### config.mk
export PLATFORM = ihp-sg13g2
export DESIGN_NAME = mole_spawner
export DESIGN_NICKNAME = d
export VERILOG_FILES = /design/src/rtl/mole_spawner.sv
export SDC_FILE = /design/constraint.sdc
export NUM_CORES = 1
export LEC_CHECK = 0
export ABC_AREA = 1
export BUFFER_PORTS_ARGS = -buffer_cell sg13g2_buf_4
export CELL_PAD_IN_SITES_DETAIL_PLACEMENT = 1
export CELL_PAD_IN_SITES_GLOBAL_PLACEMENT = 1
export CORE_UTILIZATION = 45
export DETAILED_ROUTE_END_ITERATION = 10
export GPL_TIMING_DRIVEN = 0
export PLACE_DENSITY_LB_ADDON = 0.08
export SLEW_MARGIN = 20
export SYNTH_ARGS = -nofsm -noshare
export SYNTH_HDL_FRONTEND = slang
export SYNTH_SLANG_ARGS = --single-unit
### constraint.sdc
create_clock -name clk -period 1.7 [get_ports clk]
set_input_delay 0.34 -clock clk [delete_from_list [all_inputs] [get_ports clk]]
set_output_delay 0.34 -clock clk [all_outputs]
set_load 0.05 [all_outputs]
### src/rtl/mole_spawner.sv
// Whack-a-mole spawner: lights an LFSR-chosen hole, times it, detects hits/timeouts, keeps score.
// Optional build macro MOLE_PENALTY_EN: wrong-button edges while a mole is up cost a point.
module mole_spawner #(
  parameter int CLK_FREQ_HZ = 50000000,
  parameter int NUM_HOLES   = 8,
  parameter int MOLE_MS_MAX = 2000,
  parameter int MOLE_MS_MIN = 500,
  parameter int STEP_MS     = 100,
  parameter int GAP_MS      = 300
) (
  input  logic                 clk,
  input  logic                 reset_n,
  input  logic                 play_flag,
  input  logic                 new_mole,
  input  logic [NUM_HOLES-1:0] buttons,
  output logic [NUM_HOLES-1:0] mole_leds,
  output logic                 mole_complete,
  output logic                 hit,
  output logic                 miss,
  output logic [15:0]          score,
  output logic [11:0]          lifetime_ms
);

  localparam int TICK_DIV = ((CLK_FREQ_HZ / 1000) < 1) ? 1 : (CLK_FREQ_HZ / 1000);
  localparam int PW       = (TICK_DIV > 1) ? $clog2(TICK_DIV) : 1;
  localparam int HW       = $clog2(NUM_HOLES);

  localparam logic [PW-1:0] TICK_LAST  = PW'(TICK_DIV - 1);
  localparam logic [PW-1:0] PRESC_ONE  = PW'(1);
  localparam logic [11:0]   GAP_CNT    = 12'(GAP_MS);
  localparam logic [11:0]   LIFE_MAX   = 12'(MOLE_MS_MAX);
  localparam logic [12:0]   LIFE_MIN   = 13'(MOLE_MS_MIN);
  localparam logic [12:0]   LIFE_STEP  = 13'(STEP_MS);
  localparam logic [HW-1:0] HOLE_LAST  = HW'(NUM_HOLES - 1);
  localparam logic [HW-1:0] HOLE_ONE   = HW'(1);

  typedef enum logic [1:0] {
    IDLE = 2'd0,
    GAP  = 2'd1,
    UP   = 2'd2,
    DONE = 2'd3
  } state_t;

  function automatic logic [15:0] lfsr_step(input logic [15:0] v);
    return {v[14:0], v[15] ^ v[13] ^ v[12] ^ v[10]};
  endfunction

  // 13-bit subtraction so a step larger than the current lifetime still floors cleanly.
  function automatic logic [11:0] shorten(input logic [11:0] life);
    logic [12:0] diff;
    diff = {1'b0, life} - LIFE_STEP;
    if (diff[12] || (diff < LIFE_MIN)) begin
      return LIFE_MIN[11:0];
    end else begin
      return diff[11:0];
    end
  endfunction

  function automatic logic [NUM_HOLES-1:0] onehot(input logic [HW-1:0] idx);
    logic [NUM_HOLES-1:0] v;
    v      = {NUM_HOLES{1'b0}};
    v[idx] = 1'b1;
    return v;
  endfunction

  state_t                state_r, state_nxt_s;
  logic                  entry_r;
  logic [15:0]           lfsr_r;
  logic [PW-1:0]         presc_r;
  logic                  tick_s;
  logic [11:0]           ms_cnt_r;
  logic [NUM_HOLES-1:0]  btn_r, btn_prev_r, btn_edge_s, lit_s;
  logic                  play_prev_r, play_rise_s;
  logic [HW-1:0]         hole_r, hole_nxt_s, pick_raw_s, pick_s;
  logic                  hole_valid_r, hole_valid_nxt_s;
  logic                  hit_ok_s, penalty_s, timeout_s;
  logic [NUM_HOLES-1:0]  leds_r, leds_nxt_s;
  logic                  hit_r, hit_nxt_s, miss_r, miss_nxt_s, done_r, done_nxt_s;
  logic [15:0]           score_r, score_nxt_s;
  logic [11:0]           life_r, life_nxt_s;

  assign tick_s      = (presc_r == TICK_LAST);
  assign btn_edge_s  = btn_r & ~btn_prev_r;
  assign lit_s       = onehot(hole_r);
  assign play_rise_s = play_flag & ~play_prev_r;
  assign timeout_s   = (ms_cnt_r == life_r);
  assign pick_raw_s  = HW'(lfsr_r % 16'(NUM_HOLES));

  // Hole choice: a repeat of the previous hole is bumped to the next one.
  always_comb begin
    pick_s = pick_raw_s;
    if (hole_valid_r && (pick_raw_s == hole_r)) begin
      if (pick_raw_s == HOLE_LAST) begin
        pick_s = {HW{1'b0}};
      end else begin
        pick_s = pick_raw_s + HOLE_ONE;
      end
    end else begin
      pick_s = pick_raw_s;
    end
  end

  // Classify this cycle's button edges against the lit hole.
  always_comb begin
    hit_ok_s  = |(btn_edge_s & lit_s);
    penalty_s = 1'b0;
`ifdef MOLE_PENALTY_EN
    if (|(btn_edge_s & ~lit_s)) begin
      hit_ok_s  = 1'b0;
      penalty_s = 1'b1;
    end else begin
      penalty_s = 1'b0;
    end
`endif
  end

  // Next-state logic; play_flag low always wins outside IDLE.
  always_comb begin
    state_nxt_s = state_r;
    case (state_r)
      IDLE: begin
        if (play_rise_s) state_nxt_s = GAP;
        else             state_nxt_s = IDLE;
      end
      GAP: begin
        if (!play_flag)              state_nxt_s = IDLE;
        else if (ms_cnt_r == GAP_CNT) state_nxt_s = UP;
        else                         state_nxt_s = GAP;
      end
      UP: begin
        if (!play_flag)                state_nxt_s = IDLE;
        else if (hit_ok_s || timeout_s) state_nxt_s = DONE;
        else                           state_nxt_s = UP;
      end
      DONE: begin
        if (!play_flag)    state_nxt_s = IDLE;
        else if (new_mole) state_nxt_s = GAP;
        else               state_nxt_s = DONE;
      end
      default: state_nxt_s = IDLE;
    endcase
  end

  // Next values of the registered outputs and the latched hole.
  always_comb begin
    hit_nxt_s        = 1'b0;
    miss_nxt_s       = 1'b0;
    done_nxt_s       = 1'b0;
    score_nxt_s      = score_r;
    life_nxt_s       = life_r;
    hole_nxt_s       = hole_r;
    hole_valid_nxt_s = hole_valid_r;
    leds_nxt_s       = {NUM_HOLES{1'b0}};
    case (state_r)
      IDLE: begin
        if (play_rise_s) begin
          score_nxt_s = 16'd0;
          life_nxt_s  = LIFE_MAX;
        end else begin
          score_nxt_s = score_r;
          life_nxt_s  = life_r;
        end
      end
      GAP: begin
        if (state_nxt_s == UP) begin
          hole_nxt_s       = pick_s;
          hole_valid_nxt_s = 1'b1;
        end else begin
          hole_nxt_s       = hole_r;
          hole_valid_nxt_s = hole_valid_r;
        end
      end
      UP: begin
        if (play_flag) begin
          hit_nxt_s  = hit_ok_s;
          miss_nxt_s = penalty_s | (timeout_s & ~hit_ok_s);
          if (hit_ok_s) begin
            score_nxt_s = (score_r == 16'hFFFF) ? score_r : (score_r + 16'd1);
            life_nxt_s  = shorten(life_r);
          end else if (penalty_s) begin
            score_nxt_s = (score_r == 16'd0) ? score_r : (score_r - 16'd1);
          end else begin
            score_nxt_s = score_r;
          end
        end else begin
          hit_nxt_s  = 1'b0;
          miss_nxt_s = 1'b0;
        end
      end
      DONE: begin
        done_nxt_s = entry_r & play_flag;
      end
      default: begin
        done_nxt_s = 1'b0;
      end
    endcase
    if (state_nxt_s == UP) begin
      leds_nxt_s = onehot(hole_nxt_s);
    end else begin
      leds_nxt_s = {NUM_HOLES{1'b0}};
    end
  end

  // State register plus a first-cycle-in-state flag.
  always_ff @(posedge clk) begin
    if (!reset_n) begin
      state_r <= IDLE;
      entry_r <= 1'b0;
    end else begin
      state_r <= state_nxt_s;
      entry_r <= (state_nxt_s != state_r);
    end
  end

  // Timers, LFSR, input history and registered outputs.
  always_ff @(posedge clk) begin
    if (!reset_n) begin
      lfsr_r       <= 16'hACE1;
      presc_r      <= {PW{1'b0}};
      ms_cnt_r     <= 12'd0;
      btn_r        <= {NUM_HOLES{1'b0}};
      btn_prev_r   <= {NUM_HOLES{1'b0}};
      play_prev_r  <= 1'b0;
      hole_r       <= {HW{1'b0}};
      hole_valid_r <= 1'b0;
      leds_r       <= {NUM_HOLES{1'b0}};
      hit_r        <= 1'b0;
      miss_r       <= 1'b0;
      done_r       <= 1'b0;
      score_r      <= 16'd0;
      life_r       <= LIFE_MAX;
    end else begin
      lfsr_r      <= lfsr_step(lfsr_r);
      btn_r       <= buttons;
      btn_prev_r  <= btn_r;
      play_prev_r <= play_flag;
      if (state_nxt_s != state_r) begin
        presc_r  <= {PW{1'b0}};
        ms_cnt_r <= 12'd0;
      end else begin
        presc_r <= tick_s ? {PW{1'b0}} : (presc_r + PRESC_ONE);
        if (tick_s && ((state_r == GAP) || (state_r == UP))) begin
          ms_cnt_r <= ms_cnt_r + 12'd1;
        end else begin
          ms_cnt_r <= ms_cnt_r;
        end
      end
      hole_r       <= hole_nxt_s;
      hole_valid_r <= hole_valid_nxt_s;
      leds_r       <= leds_nxt_s;
      hit_r        <= hit_nxt_s;
      miss_r       <= miss_nxt_s;
      done_r       <= done_nxt_s;
      score_r      <= score_nxt_s;
      life_r       <= life_nxt_s;
    end
  end

  assign mole_leds     = leds_r;
  assign mole_complete = done_r;
  assign hit           = hit_r;
  assign miss          = miss_r;
  assign score         = score_r;
  assign lifetime_ms   = life_r;

endmodule
=== After elaboration in Yosys (flattened, before gate mapping) ===
Cells that the tools add are included.

* Reduce and logical (&&, ||, !) cells: 18
* Equality and inequality tests: 15
* Add/sub/neg operators: 5
* Multiplexer cells: 26
* Bitwise operators: 12
* Magnitude comparators: 5

{| class="wikitable"
|+ Operators with widths
! kind !! number
|-
| 16-bit 2-to-1 mux || 4
|-
| 12-bit 2-to-1 mux || 4
|-
| 16-bit by 1-bit adder with 16-bit output (second input constant) || 2
|-
| 16-bit equality test (second input constant) || 2
|-
| 16-bit case mux with 2 select lines || 1
|-
| 12-bit case mux with 2 select lines || 1
|-
| 8-bit AND || 2
|-
| 13-bit by 9-bit < comparator with 1-bit output (second input constant) || 1
|-
| 12-bit by 7-bit subtractor with 13-bit output (second input constant) || 1
|-
| 12-bit by 1-bit adder with 12-bit output (second input constant) || 1
|-
| 12-bit equality test || 1
|-
| 12-bit by 9-bit equality test with 1-bit output (second input constant) || 1
|-
| 3-bit 2-to-1 mux || 4
|-
| 2-bit 2-to-1 mux || 5
|-
| 3-bit by 4-bit < comparator with 1-bit output (second input constant) || 2
|-
| 2-bit inequality test (second input constant) || 4
|-
| 8-bit NOT || 1
|-
| 2-bit case mux with 4 select lines || 1
|-
| 8-bit OR reduction || 1
|-
| 1-bit demux with 3-bit select || 2
|-
| 2-bit equality test (second input constant) || 3
|-
| 3-bit by 1-bit greater-or-equal comparator with 1-bit output (second input constant) || 2
|-
| 2-bit AND reduction || 3
|-
| 5-bit AND reduction || 1
|-
| 17 further kinds || 31
|}

* Input port bits: 12
* Logic and storage cells: 97
* Output and inout bits: 39
* Register bits after elaboration: 107

=== Longest topological paths before layout ===
Gate-level depths: netlist of run 1.

* Depth after elaboration: 17
* Mapped depth: 16
* Mapped depth without buffers: 14

=== Least setup slack after synthesis of run 1 ===
Ideal clock, no wire load.

* Kind: flip-flop to flip-flop
* From: register score_r[0], in the netlist score[0]
* To: register score_r[1], in the netlist score[1]
* Period minus slack after synthesis: 1.712 ns
* Buffers on the path: 1
* Slack: -0.012 ns
* Library setup time: 0.126 ns
* Data arrival time: 1.586 ns
* Data required time: 1.574 ns
* Stages on the path, launching flop included: 12
* Path through: dfrbpq_1 -> nand2_2 -> nor3_2 -> nand4_1 -> nor3_2 -> nand3_1 -> nor3_2 -> nand2_2 -> nand2_2 -> buf_8 -> nand2_2 -> a21oi_2

* Longest elaborated chain between the ends: 5
* Elaborated cells on any way between the ends: 8
* Those cells by class: 1 x add/sub; 2 x eq/ne; 4 x mux; 1 x reduce/logical

{| class="wikitable"
|+ Ends and longest elaborated chain
! what !! RTL line !! text
|-
| start, declared || 79 || <nowiki>logic [15:0] score_r, score_nxt_s;</nowiki>
|-
| start signal, assigned || 254 || <nowiki>score_r <= score_nxt_s;</nowiki>
|-
| 16-bit by 1-bit adder with 16-bit output || 178 || <nowiki>score_nxt_s = (score_r == 16'hFFFF) ? score_r : (score_r + 16'd1);</nowiki>
|-
| 16-bit 2-to-1 mux || 178 ||
|-
| 16-bit 2-to-1 mux || 177 || <nowiki>if (hit_ok_s) begin</nowiki>
|-
| 16-bit 2-to-1 mux || 174 || <nowiki>if (play_flag) begin</nowiki>
|-
| 16-bit case mux with 2 select lines || 154 || <nowiki>case (state_r)</nowiki>
|}

Parallel ways exist; a longest one is shown, timed or not. The select of a mux whose other input is x is not followed.
A chain may end at the register's enable or synchronous reset.

=== Worst setup path in the final report of run 1 ===
* From: register score_r[0], in the netlist score[0]
* To: register score_r[9], in the netlist score[9]

The elaborated chain is that of the path after synthesis.

==> flow_summary.yaml, run 1 <==
status:
  status: "complete, but fails checks"
  violations: "fanout limit"
worst_hold_path:
  hold_class: "input pin to register"
  hold_depth: 3
placed_design:
  dp_hpwl_um: 14000
  place_area_um2: 11000
  dp_slack_ns: -0.530
  gp_congestion: 0.493
  port_buffers: 47
synth:
  ys_seq_elements: 105
  yosysSeqAreaShare: 0.541
  synth_area_leaders: "dfrbpq_1, nand2_1, nor2_1"
  syn_area_per_cell_um2: 15.4
  synthesis.area_um2: 9510
  synth_comb_area_leader: "simple AND/OR/NAND/NOR gates"
  synth_compound_area_frac: 0.0576
  synth_cells: 618
  synthMuxAreaShare: 0
  synth_top_area_share: 0.541
  synth_cell_types: 31
  synth_top_area_cell: "dfrbpq_1"
  yosysWarningCount: 1
  synth_xor_area_frac: 0.0488
  yosys.cell_count.top_type: "dfrbpq_1"
  synthTopCellsByCount: "dfrbpq_1, nand2_1, inv_1, nor2_1"
  synth_flop_cell: "dfrbpq_1"
  yosys.area_share.simple: 0.277
cells_and_area:
  post-route-util: 0.594
  drive_gt1_frac: 0.177
  finish.instance_area_um2: 12400
  n_antenna_cell: 0
  fillers: 1428
  areaGrowthSynthToFinish_pct: 30.0
  fin_nets: 847
routing:
  post-route-drc-count: 0
  drt_iter0_markers: 184
  routed_wl_um: 18700
  ant_nets: 0
  dr_total_vias: 4371
  metal4WireLength_um: 600
  wl_per_cell_um: 22.1
  first_pass_iters: 4
  avgViaCountPerCell: 5.15
  drt-metal2-wl_um: 10700
  routed-wl-metal3_um: 7450
clocking:
  path_clk_slew_ns: 0.03
  cts_max_level: 4
  cts_buffers: 17
  clock_sinks: 105
  tritoncts: "done"
  cts_buffer_depth: 2
  cts-root-buf: "buf_8"
  hold_buffers: 0
  worstSkewPairLatency_ns: 0.29
grt:
  grt_max_degree: 17
  antenna_found_initial: 0
  grt_pass1_vias: 4505
  grt_pass1_wl_um: 29300
  grt-ovfl-total: 0
  grt_use_total: 0.0775
timing:
  min_period_ns: 1.60
  hold_violations: 0
  setup-violations-final: 0
  fmax_ghz: 0.626
  maxSlewHeadroom: 0.900
  drv_slew: 0
  drv_fanout: 1
  layout_setup_ws_ns: 0.103
  min_period_over_period: 0.939
  skew_ns: 0.00410
  tightestPinTransition_ns: 0.252
power_and_ir_drop:
  irDropWorstVdd_mv: 7.07
  power.leakage_nw: 505
  power.density_nw_per_um2: 482
worst_setup_path:
  ff2ff_setup_slack_ns: 0.10
  ff2ff_path_depth: 13
  end_kind: "register"
  critPathRequiredTime_ns: 1.86
  cp_cell_sequence: "nand2_2 -> nor3_2 -> nand4_1 -> buf_2 -> nor3_2 -> nand3_1 -> nor3_2 -> nand2_2 -> nand2_2 -> buf_8 -> buf_8 -> nor2_2 -> nor3_2"
  r2r_end: "score[9]"
  crit_start: "score[0]"
  r2r_start: "score[0]"
  cp-start-kind: "register"
  worst_path_max_delay_cell: "dfrbpq_2"
  cp_slowest_stage_delay_ns: 0.20
  cp_common_cell: "nor3_2"
  critPathCapture: "score[9]"
  arrival_ns: 1.76
  cp_max_fo: 8
  critical_path_class: "register to register"
floorplan:
  die_h_um: 180
  initial_utilization: 0.457
  die_x_um: 180
  nWellTaps: 0
  rows: 38
  core-area_um2: 20800
  fp.dieArea_um2: 32500
  ios: 51
job:
  cap_violations: 0
## power breakdown
part / total (mW) / internal (mW) / switching [mW]
registers: 3.43 / 3.39 / 0.0352
logic: 0.309 / 0.117 / 0.192
clock network: 2.22 / 1.47 / 0.747
## flip-flops by register name (all words and copies together) (netlist names)
register and count:
btn_prev_r 8, btn_r 8, entry_r 1, hit 1
hole_r 3, hole_valid_r 1, lfsr_r 16, lifetime_ms 10
miss 1, mole_complete 1, mole_leds 8, ms_cnt_r 12
play_prev_r 1, presc_r 16, score 16, state_r 2
## worst min-delay path by stage
stage | startpoint | end | slack (ns)
4_1_cts | buttons[0] | btn_r[0] | 0.17
3_3_place_gp | lfsr_r[11] | lfsr_r[12] | 0.25
5_1_grt | buttons[7] | btn_r[7] | 0.17
3_5_place_dp | lfsr_r[7] | lfsr_r[8] | 0.25
2_1_floorplan | lfsr_r[11] | lfsr_r[12] | 0.24
6_report | buttons[0] | btn_r[0] | 0.19
## worst max-delay path, delay by kind of cell (launching register included)
kind | cells | cell delay [ns]
buffers and inverters | 3 | 0.30
flip-flops | 1 | 0.20
AND/OR/NAND/NOR | 10 | 0.97
## layout by cell type (no fill, tap or decap), types with 3 or more instances in the layout
master,synthesis,layout
nor2_1,79,69
xnor2_1,22,22
buf_2,1,4
nand4_1,10,10
nand2_1,93,86
a21oi_1,32,31
nor2_2,5,15
tiehi,1,105
inv_1,90,95
inv_2,3,4
dfrbpq_2,0,16
nor2b_2,2,3
dfrbpq_1,105,89
buf_8,1,4
buf_16,0,17
buf_1,23,69
a21oi_2,6,7
o21ai_1,15,15
xor2_1,10,10
nor3_1,32,29
buf_4,0,49
nor4_1,8,7
nand2_2,10,17
nand3b_1,10,10
nand2b_1,13,13
nor3_2,9,12
nand3_1,25,25
nor2b_1,4,3
## metal layers
metal,vias up,part of all wire,global-route usage
Metal3,73,0.40,0.110
Metal4,0,0.032,0
Metal2,1928,0.57,0.212
Metal1,2370,-,-
Metal5,-,0,0
## cell families after synthesis
| family | after synthesis |
|---|---|
| simple gates | 305 |
| flops | 105 |
| other cells | 2 |
| buf+inv | 118 |
| compound gates | 56 |
| xor+xnor | 32 |
## cell type report
class / instances / area (µm²) / share of cell area
clock inverter: 7 / 38.1 / 0.00308
inverter: 93 / 519 / 0.0420
sequential: 105 / 5170 / 0.418
timing repair buffer: 100 / 1140 / 0.0921
clock buffer: 25 / 807 / 0.0653
multi-input combinational: 393 / 3750 / 0.303
tie: 107 / 777 / 0.0628
buffer: 18 / 167 / 0.0135
## stage by stage
stage / hold slack, ns / total power [mW] / TNS [ns] / cells
floorplan: 0.241 / 3.63 / 0 / 723
global placement: 0.246 / 3.71 / -2.81 / 770
detailed placement: 0.252 / 3.73 / -7.61 / 782
CTS: 0.170 / 5.98 / 0 / 828
global route: 0.170 / 6.15 / -0.127 / 848
finish: 0.191 / 5.96 / 0 / 848
## timing repair
action,CTS,global route
resized for setup,14,41
gates cloned,0,0
setup endpoints to repair,41,39
pin swaps,5,16
setup buffers,21,26
Note: power is estimated with default switching activity, not from simulation.
==> run 2, diff against run 1 <==
--- a/config.mk
+++ b/config.mk
@@ -9,6 +9,7 @@
 export BUFFER_PORTS_ARGS = -buffer_cell sg13g2_buf_4
 export CELL_PAD_IN_SITES_DETAIL_PLACEMENT = 1
 export CELL_PAD_IN_SITES_GLOBAL_PLACEMENT = 1
+export CORE_ASPECT_RATIO = 0.6
 export CORE_UTILIZATION = 45
 export DETAILED_ROUTE_END_ITERATION = 10
 export GPL_TIMING_DRIVEN = 0
==> constraint.sdc (replaced) <==
create_clock -name clk -period 2 [get_ports clk]
set_input_delay 0.2 -clock clk [delete_from_list [all_inputs] [get_ports clk]]
set_output_delay 0.2 -clock clk [all_outputs]
set_load 0.05 [all_outputs]
==> flow_summary.yaml, run 2 (same netlist as run 1, synthesis figures left out) <==
floorplan:
  nWellTaps: 0
  die_h_um: 148
  initial_utilization: 0.464
  ios: 51
  rows: 29
  die_x_um: 223
  core-area_um2: 20500
  fp.dieArea_um2: 32900
status:
  violations: "fanout limit"
  status: "complete, but fails checks"
timing:
  maxSlewHeadroom: 0.892
  layout_setup_ws_ns: 0.174
  tightestPinTransition_ns: 0.270
  drv_fanout: 1
  holdWs_ns: 0.0448
  rsz0062_at_grt: "true"
  drv_slew: 0
  setup-violations-final: 0
  min_period_over_period: 0.913
  min_period_ns: 1.83
  fmax_ghz: 0.548
  skew_ns: 0.00480
  hold_violations: 0
clocking:
  clock_sinks: 105
  cts-root-buf: "buf_8"
  worstSkewPairLatency_ns: 0.30
  path_clk_slew_ns: 0.03
  tritoncts: "done"
  cts_buffers: 17
  cts_buffer_depth: 2
  cts_max_level: 4
  hold_buffers: 0
placed_design:
  port_buffers: 47
  gp_congestion: 0.461
  dp_hpwl_um: 14000
  dp.cells: 782
  dp_slack_ns: -0.268
grt:
  grt_pass1_wl_um: 29100
  grt-ovfl-total: 0
  grt_use_total: 0.0763
  antenna_found_initial: 0
  grt_max_degree: 17
  grt_pass1_vias: 4527
power_and_ir_drop:
  irDropWorstVdd_mv: 22.6
  power.leakage_nw: 513
  power_mw: 4.98
  power.density_nw_per_um2: 416
cells_and_area:
  drive_gt1_frac: 0.141
  instances_no_fill: 818
  final_common_cell: "tiehi"
  fin_nets: 825
  fillers: 1409
  post-route-util: 0.583
  areaGrowthSynthToFinish_pct: 25.9
  n_antenna_cell: 0
  most-common-layout-cells: "tiehi, dfrbpq_1, inv_1"
routing:
  dr_total_vias: 4213
  post-route-drc-count: 0
  drt_iter0_markers: 162
  first_pass_iters: 4
  routed_wl_um: 18200
  avgViaCountPerCell: 5.15
  wl_per_cell_um: 22.3
  ant_nets: 0
job:
  cap_violations: 0
worst_setup_path:
  cp_slowest_stage_delay_ns: 0.22
  worst_path_max_delay_cell: "dfrbpq_2"
  cp-start-kind: "register"
  path_buf_inv: 3
  cp_common_cell: "nor3_2"
  critical_path_class: "register to register"
  crit_family: "simple AND/OR/NAND/NOR gates"
  critPathRequiredTime_ns: 2.17
  end_kind: "register"
  arrival_ns: 1.99
  cp_cell_sequence: "nand2_2 -> nor3_2 -> nand4_1 -> buf_2 -> nor3_2 -> nand3_1 -> nor3_2 -> nand2_2 -> nand2_2 -> buf_8 -> buf_4 -> nor2_2 -> nor3_2"
  cp_max_fo: 8
worst_hold_path:
  hold_class: "input pin to register"
-- run 2: tightest hold or removal path, delay by kind of cell --
kind,cells,cell delay [ns]
buffers and inverters,2,0.08
AND/OR/NAND/NOR,1,0.03
-- run 2: area by class of cell --
cell class / instances / area, µm² / share of cell area
inverter: 93 / 513 / 0.0429
tie: 107 / 777 / 0.0649
timing repair buffer: 73 / 891 / 0.0744
multi-input combinational: 393 / 3670 / 0.306
clock inverter: 7 / 38.1 / 0.00318
clock buffer: 17 / 749 / 0.0626
sequential: 105 / 5150 / 0.430
buffer: 23 / 185 / 0.0155
-- run 2: timing repair --
item / CTS / global route
resized for setup: 2 / 10
cloned: 0 / 0
pin swaps: 1 / 3
endpoints found under the setup margin: 15 / 29
setup buffers: 3 / 11
-- run 2: power by group --
group          switching (mW)  internal (mW)  total (mW)
Sequential             0.0285           2.88        2.91
Combinational           0.156         0.0819       0.238
Clock                   0.624           1.21        1.83
Total                   0.808           4.17        4.98
-- run 2: final timing paths --
check | start | to | slack [ns] | depth (start not counted)
max | score[1] | score[9] | 0.17 | 13
min | buttons[3] | btn_r[3] | 0.04 | 3
max reg2reg | score[1] | score[9] | 0.17 | 13
min reg2reg | lfsr_r[3] | lfsr_r[4] | 0.26 | 2
-- run 2: per-layer routing --
layer   up-vias  wire length, µm  GRT usage
Metal2     1850             9910      0.183
Metal1     2314                -          -
Metal3       49             8070      0.128
Metal5        -                0          0
Metal4        0              231          0
-- run 2: through the flow --
step,instance area (µm²),setup TNS (ns)
3_3_place_gp,11000,0
6_report,12000,0
3_5_place_dp,11000,-1.93
5_1_grt,12000,-0.0254
4_1_cts,11900,-0.0231
2_1_floorplan,10300,0
